<file path="src/rtl/demux_pkg.sv">
// ---------------------------------------------------------------------------
// demux_pkg
// Shared definitions for the 1:4 round-robin / steered dispatch front-end.
//   NCH      number of output channels
//   SEL_W    width of a channel index (target select, rr pointer)
//   RR_WRAP  last rr pointer value before wrapping back to channel 0
//   sel_t    channel index type
//   ch_state_t  per-channel buffer occupancy
//   rr_next()   round-robin successor of a channel index
// ---------------------------------------------------------------------------
package demux_pkg;

   localparam int NCH   = 4;
   localparam int SEL_W = 2;

   typedef logic [SEL_W-1:0] sel_t;

   localparam sel_t RR_WRAP = 2'd3;

   typedef enum logic {
      CH_EMPTY = 1'b0,
      CH_FULL  = 1'b1
   } ch_state_t;

   // Successor of a round-robin pointer, wrapping RR_WRAP back to channel 0.
   function automatic sel_t rr_next(input sel_t ptr);
      sel_t nxt;
      if (ptr == RR_WRAP) begin
         nxt = 2'd0;
      end else begin
         nxt = ptr + 2'd1;
      end
      return nxt;
   endfunction

endpackage

</file>
<file path="src/rtl/demux_chan_buf.sv">
// ---------------------------------------------------------------------------
// demux_chan_buf
// One-entry register slice for a single output channel, plus a saturating
// count of the words loaded into it.
// Ports:
//   clk        rising-edge clock
//   rst        asynchronous active-high reset (empties slice, clears data/count)
//   flush      synchronous clear of occupancy; data and count are kept
//   load       write in_data this cycle (takes priority over drain)
//   drain      consumer takes the held word this cycle
//   in_data    word to load
//   out_valid  slice holds a word
//   out_data   held word (keeps its last value after a drain)
//   count      saturating number of words loaded
// ---------------------------------------------------------------------------
module demux_chan_buf
   import demux_pkg::*;
#(
   parameter int DW    = 8,
   parameter int CNT_W = 8
) (
   input  logic             clk,
   input  logic             rst,
   input  logic             flush,
   input  logic             load,
   input  logic             drain,
   input  logic [DW-1:0]    in_data,
   output logic             out_valid,
   output logic [DW-1:0]    out_data,
   output logic [CNT_W-1:0] count
);

   localparam logic [CNT_W-1:0] CNT_MAX = {CNT_W{1'b1}};
   localparam logic [CNT_W-1:0] CNT_ONE = CNT_W'(1);

   ch_state_t        state_r;
   ch_state_t        state_s;
   logic [DW-1:0]    data_r;
   logic [CNT_W-1:0] count_r;
   logic             load_ok_s;

   // A load is only honoured when no flush is present in the same cycle.
   assign load_ok_s = load & ~flush;

   // Occupancy state register.
   always_ff @(posedge clk or posedge rst) begin
      if (rst) begin
         state_r <= CH_EMPTY;
      end else begin
         state_r <= state_s;
      end
   end

   // Occupancy next state: flush wins, then load (refill keeps FULL), then drain.
   always_comb begin
      state_s = state_r;
      case (state_r)
         CH_EMPTY: begin
            if (load_ok_s) begin
               state_s = CH_FULL;
            end else begin
               state_s = CH_EMPTY;
            end
         end
         CH_FULL: begin
            if (flush) begin
               state_s = CH_EMPTY;
            end else if (load_ok_s) begin
               state_s = CH_FULL;
            end else if (drain) begin
               state_s = CH_EMPTY;
            end else begin
               state_s = CH_FULL;
            end
         end
         default: begin
            state_s = CH_EMPTY;
         end
      endcase
   end

   // Held word; only written on an accepted load, so it survives drains and flushes.
   always_ff @(posedge clk or posedge rst) begin
      if (rst) begin
         data_r <= '0;
      end else if (load_ok_s) begin
         data_r <= in_data;
      end else begin
         data_r <= data_r;
      end
   end

   // Saturating count of loads; flush deliberately leaves it alone.
   always_ff @(posedge clk or posedge rst) begin
      if (rst) begin
         count_r <= '0;
      end else if (load_ok_s && (count_r != CNT_MAX)) begin
         count_r <= count_r + CNT_ONE;
      end else begin
         count_r <= count_r;
      end
   end

   assign out_valid = (state_r == CH_FULL);
   assign out_data  = data_r;
   assign count     = count_r;

endmodule

</file>
<file path="src/rtl/demux_rr_dispatch_1_4.sv">
// ---------------------------------------------------------------------------
// demux_rr_dispatch_1_4
// Flow-controlled 1:4 dispatch. Each input word goes to one channel, chosen
// either round-robin (mode=0) or by in_sel (mode=1). Each channel holds one
// registered word until its consumer takes it; a full channel can be refilled
// in the same cycle it drains. The head word blocks on its target channel.
// Ports:
//   clk, rst   rising-edge clock, asynchronous active-high reset
//   flush      synchronous clear of all channel buffers and the rr pointer
//   mode       0 = round-robin, 1 = steered by in_sel
//   in_sel     steered target channel
//   in_valid, in_data, in_ready   input word handshake
//   out_valid, out_data, out_ready   per-channel handshake (channel i at [i*DW +: DW])
//   rr_ptr     current round-robin target
//   ch_count   per-channel saturating accepted-word counts (channel i at [i*CNT_W +: CNT_W])
// ---------------------------------------------------------------------------
module demux_rr_dispatch_1_4
   import demux_pkg::*;
#(
   parameter int DW    = 8,
   parameter int CNT_W = 8
) (
   input  logic                 clk,
   input  logic                 rst,
   input  logic                 flush,
   input  logic                 mode,
   input  logic [SEL_W-1:0]     in_sel,
   input  logic                 in_valid,
   input  logic [DW-1:0]        in_data,
   output logic                 in_ready,
   output logic [NCH-1:0]       out_valid,
   output logic [NCH*DW-1:0]    out_data,
   input  logic [NCH-1:0]       out_ready,
   output logic [SEL_W-1:0]     rr_ptr,
   output logic [NCH*CNT_W-1:0] ch_count
);

   sel_t           rr_ptr_r;
   sel_t           rr_ptr_s;
   sel_t           tgt_s;
   logic           ready_s;
   logic           accept_s;
   logic [NCH-1:0] load_s;
   logic [NCH-1:0] drain_s;

   assign tgt_s = mode ? in_sel : rr_ptr_r;

   // Target can take a word if empty or being emptied this cycle; held low in reset and flush.
   assign ready_s  = ~rst & ~flush & (~out_valid[tgt_s] | out_ready[tgt_s]);
   assign in_ready = ready_s;
   assign accept_s = in_valid & ready_s;

   // Round-robin pointer next value: only round-robin accepts move it.
   always_comb begin
      rr_ptr_s = rr_ptr_r;
      if (flush) begin
         rr_ptr_s = 2'd0;
      end else if (accept_s && !mode) begin
         rr_ptr_s = rr_next(rr_ptr_r);
      end else begin
         rr_ptr_s = rr_ptr_r;
      end
   end

   // Round-robin pointer register.
   always_ff @(posedge clk or posedge rst) begin
      if (rst) begin
         rr_ptr_r <= 2'd0;
      end else begin
         rr_ptr_r <= rr_ptr_s;
      end
   end

   assign rr_ptr = rr_ptr_r;

   for (genvar i = 0; i < NCH; i++) begin : g_chan
      assign load_s[i]  = accept_s & (tgt_s == sel_t'(i));
      assign drain_s[i] = out_valid[i] & out_ready[i];

      demux_chan_buf #(
         .DW    (DW),
         .CNT_W (CNT_W)
      ) u_buf (
         .clk       (clk),
         .rst       (rst),
         .flush     (flush),
         .load      (load_s[i]),
         .drain     (drain_s[i]),
         .in_data   (in_data),
         .out_valid (out_valid[i]),
         .out_data  (out_data[i*DW +: DW]),
         .count     (ch_count[i*CNT_W +: CNT_W])
      );
   end

endmodule

</file>
<file path="config.mk">
export PLATFORM = asap7
export DESIGN_NAME = demux_rr_dispatch_1_4
export DESIGN_NICKNAME = d
export VERILOG_FILES = /design/src/rtl/demux_pkg.sv /design/src/rtl/demux_chan_buf.sv /design/src/rtl/demux_rr_dispatch_1_4.sv
export SDC_FILE = /design/constraint.sdc
export NUM_CORES = 1
export LEC_CHECK = 0
export BUFFER_PORTS_ARGS = -buffer_cell BUFx2_ASAP7_75t_R
export CAP_MARGIN = 5
export CORE_MARGIN = 0.75
export CORE_UTILIZATION = 40
export CORNER = TC
export DETAILED_ROUTE_END_ITERATION = 16
export PLACE_DENSITY_LB_ADDON = 0.25
export SETUP_SLACK_MARGIN = 30.0
export SLEW_MARGIN = 40
export SYNTH_ARGS = -nofsm -noshare
export SYNTH_HDL_FRONTEND = slang
export SYNTH_SLANG_ARGS = --single-unit
</file>
<file path="constraint.sdc">
# times in ps, capacitances in fF
create_clock -name clk -period 270 [get_ports clk]
set_input_delay 54 -clock clk [delete_from_list [all_inputs] [get_ports clk]]
set_output_delay 54 -clock clk [all_outputs]
set_load 2 [all_outputs]
</file>
Yosys cells after proc, flatten, opt, wreduce, memory -nomap -nowiden
Index checks and enable logic that the tools add are counted.
Word-level totals
  register bits after elaboration: 70
  bits of input ports: 19
  output and inout port bits: 71
  logic and storage cells: 86
Cells by class
  $lt $le $gt $ge: 1
  eq/ne operators: 8
  reductions and logical operators: 8
  bitwise gates (word level): 23
  mux-type cells: 28
  add/sub/neg operators: 5
Operators by type and width (number)
  adder 8 x 1 -> 8 bit (second input constant): 4
  != test 8 bit (second input constant): 4
  two-way mux 1 bit: 18
  AND 1 bit: 15
  two-way mux 2 bit: 4
  case mux 1 bit (2 select lines): 4
  inverter 1 bit: 7
  == test 2 bit (second input constant): 3
  logical AND 1 bit: 5
  binary-select mux 1 bit (select 2 bit): 2
  less-than comparator 2 x 3 -> 1 bit (second input constant): 1
  adder 2 x 1 -> 2 bit (second input constant): 1
  == test 2 x 1 -> 1 bit (second input constant): 1
  zero test 2 bit: 1
  nonzero test 2 bit: 1
  zero test 1 bit: 1
  OR 1 bit: 1

Depth between registers and ports, before layout
Gate-level depths: netlist (run 1).
  depth after elaboration: 12
  depth in mapped cells: 7
  depth with buffers taken out: 5

Cells and area by module
Synthesis (run 1) repeated with hierarchy kept, for this count alone.
Second synthesis, totals
  cell total of the unflattened synthesis: 386
  area, all modules: 52.721 um^2
Modules (own cells, without submodules)
  demux_chan_buf: instances 4, area an instance 11.897 um^2, cells each 85
  demux_rr_dispatch_1_4: instances 1, area an instance 5.132 um^2, cells each 46

Worst setup path before layout (run 1)
Ideal clock, no wire load.
  path kind: register -> register
  start point: register rr_ptr_r[1] (netlist: rr_ptr[1])
  end point: register g_chan[3].u_buf.count_r[7]
  arrival: 244.8 ps
  slack: -2.3 ps
  cell stages (with the launch flop): 7
  path through: DFFASRHQNx1 NOR2x1 OA211x2 OR3x2 BUFx6f OR3x1 NAND2x1
On the way
  longest elaborated chain between the ends: 10
  elaborated cells between the ends (all ways): 13
  those cells by class: 1 x eq/ne; 5 x mux; 6 x bitwise; 1 x reduce/logical
Ends and longest elaborated chain
  from (decl): RTL line demux_rr_dispatch_1_4.sv:38  | sel_t rr_ptr_r;
  from (signal assigned): RTL line demux_rr_dispatch_1_4.sv:70  | rr_ptr_r <= rr_ptr_s;
  two-way mux 2 bit *: RTL line demux_rr_dispatch_1_4.sv:46  | assign tgt_s = mode ? in_sel : rr_ptr_r;
  binary-select mux 1 bit (select 2 bit): RTL line demux_rr_dispatch_1_4.sv:49  | assign ready_s = ~rst & ~flush & (~out_valid[tgt_s] | out_ready[tgt_s]);
  two-way mux 1 bit (not written as such): RTL line demux_rr_dispatch_1_4.sv:49
  inverter 1 bit: RTL line demux_rr_dispatch_1_4.sv:49
  OR 1 bit: RTL line demux_rr_dispatch_1_4.sv:49
  AND 1 bit: RTL line demux_rr_dispatch_1_4.sv:49
  AND 1 bit: RTL line demux_rr_dispatch_1_4.sv:51  | assign accept_s = in_valid & ready_s;
  AND 1 bit *: RTL line demux_rr_dispatch_1_4.sv:77  | assign load_s[i] = accept_s & (tgt_s == sel_t'(i));
  AND 1 bit *: RTL line demux_chan_buf.sv:43  | assign load_ok_s = load & ~flush;
  logical AND 1 bit *: RTL line demux_chan_buf.sv:97  | end else if (load_ok_s && (count_r != CNT_MAX)) begin
  to (signal assigned): RTL line demux_chan_buf.sv:98  | count_r <= count_r + CNT_ONE;
  to (signal assigned): RTL line demux_chan_buf.sv:100  | count_r <= count_r;
  to (decl): RTL line demux_chan_buf.sv:39  | logic [CNT_W-1:0] count_r;
Every way passes the cells marked *; elsewhere a longest branch is shown, timed or not. The select of a mux whose other input is x is not followed.
A chain may end at the register's enable or synchronous reset.

Final worst setup path (run 1)
  start point: register rr_ptr_r[1] (netlist: rr_ptr[1])
  end point: output port in_ready
On the way
  longest elaborated chain between the ends: 6
  elaborated cells between the ends (all ways): 8
  those cells by class: 5 x mux; 3 x bitwise
Ends and longest elaborated chain
  two-way mux 2 bit *: RTL line demux_rr_dispatch_1_4.sv:46
  binary-select mux 1 bit (select 2 bit): RTL line demux_rr_dispatch_1_4.sv:49
  two-way mux 1 bit (not written as such): RTL line demux_rr_dispatch_1_4.sv:49
  inverter 1 bit: RTL line demux_rr_dispatch_1_4.sv:49
  OR 1 bit *: RTL line demux_rr_dispatch_1_4.sv:49
  AND 1 bit *: RTL line demux_rr_dispatch_1_4.sv:49
  to (decl): RTL line demux_rr_dispatch_1_4.sv:30  | output logic in_ready,
Marks and branches as above.

==> flow_metrics.tcl, run 1 <==
set metrics [dict create \
    clk_latency_ps 62 \
    cp.required_ps 216 \
    hold_viol_final 0 \
    ir_drop_mv 6.107 \
    synth.distinct_cells 28 \
    finalSetupViolations 31 \
    stdcell_count 662 \
    dpl.hpwl_um 775.9 \
    crit_path_cell_trace "OR2x2 -> AND4x1 -> BUFx3 -> OAI21x1 -> AND3x1 -> BUFx3" \
    relSlewSlack_pct 58.28 \
    path_class "flip-flop to output pin" \
    first_pass_iters 2 \
    seq_area_um2 26.54 \
    rrSetupSlack_ps -17 \
    ctsHoldBuffers 0 \
    netlist.area_leader.share_pct 51.99 \
    syn_area_um2 51.05 \
    nets 596 \
    failed_checks "negative setup slack" \
    start_util_pct 40.86 \
    fin_ws_ps -52.38 \
    reg2regPathDepth 6 \
    routed-wl-m4_um 88 \
    h-tree-depth 3 \
    place_congestion 0.5578 \
    netlist_instances 350 \
    numCtsBuffers 9 \
    hold_path_class "input port to flip-flop" \
    yosys.area.top_type "DFFASRHQNx1" \
    root_buffer "BUFx4" \
    worstPathMaxFanout 4 \
    synthFlopType "DFFASRHQNx1" \
    critPathArrivalTime_ps 268 \
    fillers 709 \
    finalCritPeriodShare_pct 119.4 \
    portBuffers 89 \
    max_freq_mhz 3102 \
    grt_max_degree 45 \
    drt-m2-wl_um 421 \
    synthArstFlopShare_pct 100.0 \
    worstMarginPinSlew_ps 133.5 \
    drive_above_1_share_pct 44.83 \
    max_cap_viol_count 0 \
    cpMaxStageDelayCell "DFFASRHQNx1" \
    status "finished, violations left" \
    clk_pin_slew_ps 20 \
    leakagePower_uw 0.06068 \
    placedCellCount 607 \
    dieWidth_um 12.80 \
    wirelength_um 1088 \
    io_pins 90 \
    rows 41 \
    multi_input_area_um2 20.54 \
    yosysMostFrequentCell "INVx1" \
    grt_pass1_vias 3759 \
    synth-seq-cells 70 \
    crit_path_end_kind "output pin" \
    holdPathStages 3 \
    setup_tns_ps -311.6 \
    p_total_uw 908.2 \
    grt_pass1_wl_um 1757 \
    place_ws_ps -14.76 \
    powerDensity_mw_per_mm2 12660 \
    crit_top_cell "BUFx3" \
    rsz0062_at_grt "true" \
    grt_usage_pct 8.374 \
    synth_common_cells "76 x INVx1, 70 x DFFASRHQNx1, 42 x NAND2x1" \
    diodes 0 \
    m3_length_um 538 \
    start_kind "flip-flop" \
    drt_iter0_drc 70 \
    drc_errors 0 \
    syn_avg_cell_area_um2 0.1458 \
    seq_area_frac_synth_pct 51.99 \
    die-area_um2 163.7 \
    critical_path.max_stage_delay_ps 71 \
    cts.sinks 70 \
    area_growth_syn_to_layout_pct 40.53 \
    core_um2 124.9 \
    wire_per_inst_um 1.644 \
    cts_tree "built" \
    finClkSkew_ps 3.877 \
    die_height_um 12.80 \
    yosys_warnings 1 \
    synth.area.top_cells "DFFASRHQNx1 52%, OA21x2 7.4%, NAND2x1 7.2%" \
    finalMaxSlewViolations 0 \
    grt.overflow.total 0 \
    vias_per_cell 5.940 \
    via_count 3932 \
    min_period_ps 322.4 \
    fin_hold_ws_ps 16.17 \
    clk_path_buf_depth 2 \
    route.antenna.remaining_nets 0 \
]
## state kept, by name, summed over array words and instances (netlist names)
signal                  count
g_chan.u_buf.count         32
g_chan.u_buf.out_valid      4
g_chan.u_buf.out_data      32
rr_ptr                      2
## power by group
| group | total, uW | internal (uW) | leakage [uW] | switching, uW |
|---|---|---|---|---|
| Clock | 216 | 116 | 0.00217 | 100 |
| Combinational | 331 | 184 | 0.0464 | 147 |
| Sequential | 361 | 322 | 0.0122 | 39.6 |
## layout make-up
| cell class | count | share of cell area [%] |
|---|---|---|
| Inverter | 76 | 4.878 |
| Timing Repair Buffer | 160 | 19.49 |
| Multi-Input combinational cell | 190 | 28.64 |
| Tie cell | 70 | 4.268 |
| Clock buffer | 14 | 2.398 |
| Sequential cell | 70 | 36.99 |
| Tap cell | 82 | 3.333 |
## worst max-delay path, delay by kind of cell, from the launching register on
family | cells | cell delay [ps]
AOI/OAI and AO/OA | 1 | 14
buffers and inverters | 2 | 39
DFF | 1 | 71
and+or+nand+nor | 3 | 82
## final timing paths
| kind | from | to |
|---|---|---|
| setup / recovery | rr_ptr[1] | in_ready |
| setup reg to reg | rr_ptr[1] | g_chan[1].u_buf.count[5] |
| max in group asynchronous | rst | g_chan[1].u_buf.out_data[3] |
| hold reg to reg | g_chan[3].u_buf.out_valid | g_chan[3].u_buf.out_valid |
| min in group asynchronous | rst | g_chan[3].u_buf.out_data[6] |
| hold / removal | out_ready[2] | g_chan[2].u_buf.out_valid |
## timing repair
| action | 4_1_cts | 5_1_grt |
|---|---|---|
| hold endpoints to repair | 0 | 0 |
| pin swaps | 13 | 11 |
| setup buffers | 15 | 21 |
| gates resized for setup | 28 | 19 |
| cloned | 5 | 0 |
| endpoints found under the setup margin | 74 | 86 |
## layout by cell type (no fill, tap or decap), types with 15 or more instances in the layout
cell,n
BUFx2,80
BUFx3,63
BUFx6f,16
DFFASRHQNx1,70
INVx1,66
NAND2x1,42
OA21x2,37
OR3x1,23
OR4x1,15
TIEHIx1,70
XNOR2x2,18
## per-layer routing
layer / up-vias / share of wire (%) / global-route usage, %
M5: 0 / 3.6 / 2.934
M4: 59 / 8.1 / 2.808
M2: 2186 / 39 / 18.91
M7: - / 0 / 0
M6: 0 / 0 / 0
M3: 210 / 49 / 16.63
M1: 1477 / - / -
## cells by family after synthesis
kind of cell	after synthesis	synth area share, %
AOI/OAI and AO/OA	52	10.94
and+or+nand+nor	118	21.97
DFF	70	51.99
buffers and inverters	90	9.026
other	1	0.08569
xor gates and xnor gates	19	5.998
## metrics by stage
stage / util [%] / area (um2)
6_report: 57.42 / 71.73
5_1_grt: 57.42 / 71.73
4_1_cts: 55.47 / 69.30
3_5_place_dp: 51.81 / 64.74
3_3_place_gp: 51.81 / 64.74
2_1_floorplan: - / 54.49
Power figures use the tool's default switching activity.
==> inputs of run 2 (changes only) <==
==> constraint.sdc (replaced) <==
# times in ps, capacitances in fF
create_clock -name clk -period 270 [get_ports clk]
set_input_delay 54 -clock clk [delete_from_list [all_inputs] [get_ports clk]]
set_output_delay 54 -clock clk [all_outputs]
set_load 10 [all_outputs]
==> run 2 against run 1 <==
Against the previous run: the flow still finishes with violations (negative setup slack); first-iteration DRC count fell by 44%; critical endpoint unchanged; cell count grew 6.8%; largest cell class unchanged; die area did not move; global-route usage rose by 0.39 points; total power up 29%; utilization rose by 8.1 points; non-clock buffer count up 42; clock skew decreased by 0.43 ps; critical path type unchanged; hold slack lost 1.3 ps.
==> flow_metrics.tcl, run 2 (synthesis results as in run 1) <==
set metrics [dict create \
    cts.sinks 70 \
    finalCritPeriodShare_pct 124.1 \
    stdcell_count 707 \
    clk_latency_ps 63 \
    leakagePower_uw 0.08279 \
    rr_startpoint "rr_ptr[1]" \
    rrSetupSlack_ps -25 \
    vias_per_cell 5.806 \
    cpMaxStageDelayCell "DFFASRHQNx1" \
    crit_start "rr_ptr[1]" \
    crit_path_end_kind "output pin" \
    powerDensity_mw_per_mm2 14320 \
    worstMarginPinSlew_ps 156.3 \
    dieWidth_um 12.80 \
    dpl.hpwl_um 757.3 \
    min_period_ps 335.2 \
    grt_pass1_wl_um 1822 \
    place_congestion 0.5656 \
    placedCellCount 610 \
    wire_per_inst_um 1.670 \
    clk_pin_slew_ps 23 \
    root_buffer "BUFx4" \
    p_total_uw 1172 \
    final_common_cell "BUFx3" \
    die_height_um 12.80 \
    grt_max_degree 71 \
    finalMaxSlewViolations 0 \
    relSlewSlack_pct 51.16 \
    placedInstanceArea_um2 65.29 \
    diodes 0 \
    area_growth_syn_to_layout_pct 60.44 \
    r2r-end "g_chan[0].u_buf.count[6]" \
    cp-endpoint "in_ready" \
    clk_path_buf_depth 2 \
    rows 41 \
    max_freq_mhz 2984 \
    cp.required_ps 216 \
    numCtsBuffers 9 \
    critPathArrivalTime_ps 281 \
    rsz0062_at_grt "true" \
    via_count 4105 \
    critical_path.max_stage_delay_ps 77 \
    first_pass_iters 3 \
    cts_tree "built" \
    crit_cells 5 \
    grt_usage_pct 8.760 \
    status "finished, violations left" \
    finClkSkew_ps 3.451 \
    start_util_pct 40.86 \
    fin_ws_ps -65.15 \
    hold_path_class "input port to flip-flop" \
    h-tree-depth 3 \
    wirelength_um 1181 \
    die-area_um2 163.7 \
    setup_tns_ps -962.4 \
    hold_viol_final 0 \
    crit_path_cell_trace "OR2x2 -> AO21x1 -> AO21x1 -> AND3x4 -> BUFx12f" \
    ctsHoldBuffers 0 \
    route.antenna.remaining_nets 0 \
    portBuffers 89 \
    max_cap_viol_count 0 \
    final_cell_mix "110 x BUFx3, 70 x DFFASRHQNx1, 70 x TIEHIx1" \
    drive_above_1_share_pct 58.40 \
    drt_iter0_drc 39 \
    grt.overflow.total 0 \
    ir_drop_mv 8.230 \
    worstPathMaxFanout 4 \
    io_pins 90 \
    utilization_pct 65.55 \
    crit_top_cell "AO21x1" \
    start_kind "flip-flop" \
    cp_top_family "flip-flops" \
    reg2regPathDepth 9 \
    grt_pass1_vias 3940 \
    drc_errors 0 \
    final_cell_area_um2 81.90 \
    finalSetupViolations 66 \
    nets 639 \
    core_um2 124.9 \
    failed_checks "negative setup slack" \
    critPathBufInv 1 \
    path_class "flip-flop to output pin" \
]
[run 2: cell count changes in the layout (fill, tap and decap cells not counted), moves of 3 or more]
cell and delta:
BUFx2 -57, BUFx3 +47, NAND2x1 -33, NAND2x2 +33, BUFx6f +25, INVx1 -25
INVx2 +24, BUFx4f +20, BUFx12f +6, INVx3 +3
[run 2: worst min-delay path by stage]
stage / start / to / slack [ps] / cells past startpoint
floorplan: g_chan[3].u_buf.count[7] / g_chan[3].u_buf.count[7] / 59 / 1
global placement: g_chan[3].u_buf.count[7] / g_chan[3].u_buf.count[7] / 61 / 1
detailed placement: g_chan[3].u_buf.count[7] / g_chan[3].u_buf.count[7] / 61 / 1
CTS: out_ready[2] / g_chan[2].u_buf.out_valid / 10 / 3
global route: out_ready[2] / g_chan[2].u_buf.out_valid / 12 / 3
finish: out_ready[2] / g_chan[2].u_buf.out_valid / 15 / 3
[run 2: power by group]
group / switching (uW) / total, uW / internal, uW
registers: 41.4 / 363 / 321
clock network: 115 / 222 / 107
logic: 338 / 588 / 250
total: 495 / 1170 / 678
[run 2: final cells by class]
type	count	area (um2)
Fill cell	649	43.04
Sequential cell	70	26.54
Multi-Input combinational cell	191	22.66
Timing Repair Buffer	202	21.56
Inverter	76	3.878
Tie cell	70	3.062
Tap cell	82	2.391
Clock buffer	12	1.473
Clock inverter	4	0.3353
[run 2: repair_timing]
action | in CTS | in global routing
gates cloned | 6 | 5
endpoints found under the setup margin | 121 | 137
setup buffers | 34 | 36
pin swaps | 23 | 25
gates resized for setup | 145 | 104
[run 2: worst reg2reg max path: stages (launching register included)]
cell	delay, ps
DFFASRHQNx1	77
OR2x2	37
BUFx3	21
AND2x4	20
BUFx6f	18
NAND3x2	19
BUFx6f	27
BUFx6f	23
OR4x1	15
OA21x2	22
[run 2: layer usage]
layer | share of wire (%) | vias to the layer above | wire (um) | global-route usage, %
M4 | 8.0 | 68 | 95 | 2.906
M7 | 0 | - | 0 | 0
M2 | 36 | 2243 | 428 | 18.54
M3 | 52 | 224 | 614 | 18.15
M5 | 3.6 | 0 | 43 | 3.419
M1 | - | 1570 | - | -
M6 | 0 | 0 | 0 | 0
[run 2: through the flow]
stage	hold WS (ps)	setup slack [ps]
2_1_floorplan	59.12	-1.815
3_3_place_gp	61.16	-21.03
3_5_place_dp	61.02	-22.87
4_1_cts	9.825	-65.36
5_1_grt	11.75	-73.67
6_report	14.90	-65.15
==> inputs of run 3 (changes only) <==
--- a/config.mk
+++ b/config.mk
@@ -5,6 +5,7 @@
 export SDC_FILE = /design/constraint.sdc
 export NUM_CORES = 1
 export LEC_CHECK = 0
+export ABC_AREA = 1
 export BUFFER_PORTS_ARGS = -buffer_cell BUFx2_ASAP7_75t_R
 export CAP_MARGIN = 5
 export CORE_MARGIN = 0.75
==> run 3 against run 2 <==
Against the previous run: the flow still finishes with violations (negative setup slack); non-clock buffer count grew 20; hold slack better by 3.9 ps; flip-flop and latch count is the same; critical path type is now flip-flop to flip-flop; critical endpoint is now g_chan[1].u_buf.count[5]; largest cell class is now multi-input combinational cells; highest routed layer unchanged.
==> flow_metrics.tcl, run 3 <==
set metrics [dict create \
    dieWidth_um 14.19 \
    cpMaxStageDelayCell "DFFASRHQNx1" \
    rrSetupSlack_ps -76 \
    seq_area_frac_synth_pct 41.22 \
    reg2regPathDepth 14 \
    leakagePower_uw 0.09509 \
    final_cell_mix "107 x BUFx3, 70 x DFFASRHQNx1, 70 x TIEHIx1" \
    place_congestion 0.6147 \
    crit_cells 14 \
    finClkSkew_ps 3.547 \
    netlist.area_leader.share_pct 41.22 \
    powerDensity_mw_per_mm2 14460 \
    hold_path_class "input port to asynchronous set/reset pin" \
    nets 777 \
    synth_common_cells "92 x INVx1, 83 x NAND2x1, 70 x DFFASRHQNx1" \
    vias_per_cell 5.869 \
    h-tree-depth 3 \
    multi_input_area_um2 34.60 \
    first_pass_iters 2 \
    path_class "flip-flop to flip-flop" \
    grt_usage_pct 8.849 \
    numCtsBuffers 9 \
    worstMarginPinSlew_ps 106.7 \
    io_pins 90 \
    p_total_uw 1425 \
    cts_tree "built" \
    wire_per_inst_um 1.649 \
    seq_area_um2 26.54 \
    route.antenna.remaining_nets 0 \
    min_period_ps 345.9 \
    clk_latency_ps 62 \
    yosys_warnings 1 \
    yosysMostFrequentCell "INVx1" \
    rr_startpoint "rr_ptr[0]" \
    fillers 789 \
    syn_avg_cell_area_um2 0.1358 \
    drt_iter0_drc 38 \
    grt_pass1_vias 4769 \
    failed_checks "negative setup slack" \
    dpl.hpwl_um 1028 \
    clk_pin_slew_ps 20 \
    crit_top_cell "BUFx6f" \
    synthFlopType "DFFASRHQNx1" \
    die-area_um2 201.2 \
    diodes 0 \
    max_freq_mhz 2891 \
    rows 46 \
    drive_above_1_share_pct 47.51 \
    placedInstanceArea_um2 83.98 \
    setup_tns_ps -3669 \
    synth-seq-cells 70 \
    place_ws_ps -64.64 \
    synth.distinct_cells 22 \
    core_um2 156.9 \
    m3_length_um 720 \
    area_growth_syn_to_layout_pct 53.11 \
    synth.area.top_cells "DFFASRHQNx1 41%, OAI21x1 12%, NAND2x1 11%" \
    grt_max_degree 59 \
    hold_viol_final 0 \
    yosys.area.top_type "DFFASRHQNx1" \
    critPathBufInv 6 \
    netlist_instances 474 \
    rsz0062_at_grt "true" \
    crit_path_end_kind "flip-flop" \
    relSlewSlack_pct 66.66 \
    combPwrFrac_pct 59.5 \
    syn_area_um2 64.37 \
    finalSetupViolations 71 \
    synthArstFlopShare_pct 100.0 \
    cts.sinks 70 \
    ir_drop_mv 3.064 \
    power.switching_uw 650.4 \
    root_buffer "BUFx4" \
    via_count 5012 \
    max_cap_viol_count 0 \
    portBuffers 89 \
    worstPathMaxFanout 8 \
    switching_share_pct 45.65 \
    critPathArrivalTime_ps 390 \
    wirelength_um 1408 \
    routed-wl-m4_um 113 \
    fin_ws_ps -75.92 \
    start_kind "flip-flop" \
    grt_pass1_wl_um 2245 \
    clk_path_buf_depth 2 \
    finalMaxSlewViolations 0 \
    finalCritPeriodShare_pct 128.1 \
    final_common_cell "BUFx3" \
    cp_top_family "buffers and inverters" \
    fin_hold_ws_ps 18.84 \
    critical_path.max_stage_delay_ps 61 \
    start_util_pct 41.02 \
    r2r-end "g_chan[1].u_buf.count[5]" \
    cp.required_ps 314 \
    status "finished, violations left" \
    die_height_um 14.19 \
    crit_path_cell_trace "BUFx6f -> NOR2x2 -> INVx3 -> BUFx6f -> BUFx6f -> BUFx3 -> AOI21x1 -> OAI21x1 -> NAND2x1 -> OAI21x1 -> BUFx3 -> NOR3x2 -> NAND3x1 -> NAND2x1" \
    p_int_uw 774.3 \
    final_cell_area_um2 98.56 \
    grt.overflow.total 0 \
    seq_power_share_pct 25.5 \
    drt-m2-wl_um 515 \
    clockPowerShare_pct 15.0 \
    drc_errors 0 \
]
-- run 3: cell types whose count changed in the layout (fill, tap and decap cells not counted), sizes merged, moves of 17 or more --
cell	before	now
AOI21	0	23
INV	80	97
XNOR2	19	0
NAND2	42	83
NOR2	11	39
NAND3	3	22
OAI21	6	68
BUF	214	237
OA21	37	0
-- run 3: area by class of cell --
| class | instances | area share (%) |
|---|---|---|
| clock buffers | 15 | 1.716 |
| inverters | 97 | 5.355 |
| multi-input cells | 288 | 35.10 |
| flip-flops and latches | 70 | 26.92 |
| well taps | 92 | 2.722 |
| tie cells | 70 | 3.107 |
| repair buffers | 222 | 25.07 |
-- run 3: power by group through the flow --
stage	Combinational (uW)	Clock (uW)	Sequential, uW
detailed placement	681	0	370
finish	847	214	364
floorplan	523	0	375
global placement	677	0	368
global route	874	227	367
CTS	810	217	360
-- run 3: worst max path at each step --
stage / end / slack (ps) / from
floorplan: g_chan[0].u_buf.out_data[1] / -79 / rr_ptr[0]
global placement: g_chan[1].u_buf.count[1] / -60 / mode
detailed placement: g_chan[1].u_buf.count[1] / -65 / mode
CTS: g_chan[1].u_buf.count[4] / -71 / rr_ptr[0]
global route: g_chan[1].u_buf.count[5] / -85 / rr_ptr[0]
finish: g_chan[1].u_buf.count[5] / -76 / rr_ptr[0]
-- run 3: timing repair --
action                                 in CTS  in global routing
resized for setup                         180                 77
hold buffers                                1                  0
pin swaps                                  58                 22
setup endpoints to repair                 124                135
setup buffers                              40                 19
endpoints found under the hold margin       1                  0
cloned                                      3                  0
-- run 3: per-layer routing --
layer	track usage [%]	part of all wire, %
M7	0	0
M6	0	0
M5	3.387	4.2
M4	2.336	8.0
M3	18.21	51
M2	19.33	37
-- run 3: worst reg2reg max path, stage by stage (launching register included) --
cell and delay, ps:
DFFASRHQNx1 61, BUFx6f 25, NOR2x2 21, INVx3 14
BUFx6f 19, BUFx6f 16, BUFx3 18, AOI21x1 13
OAI21x1 11, NAND2x1 16, OAI21x1 14, BUFx3 27
NOR3x2 34, NAND3x1 20, NAND2x1 17
-- run 3: cell families (layout without fill, tap and decap cells) --
group                  after synthesis  in the layout  synth area share (%)
XOR/XNOR                            15             15                 3.737
flip-flops                          70             70                 41.22
other                                1             70               0.06795
AO/OA/AOI/OAI                      102            102                 17.98
buffers and inverters              115            334                 9.581
AND/OR/NAND/NOR                    171            171                 27.41
-- run 3: stage by stage --
stage	utilization, %	instances
floorplan	-	543
global placement	53.51	776
detailed placement	53.51	776
CTS	60.38	835
global route	62.80	854
finish	62.80	854
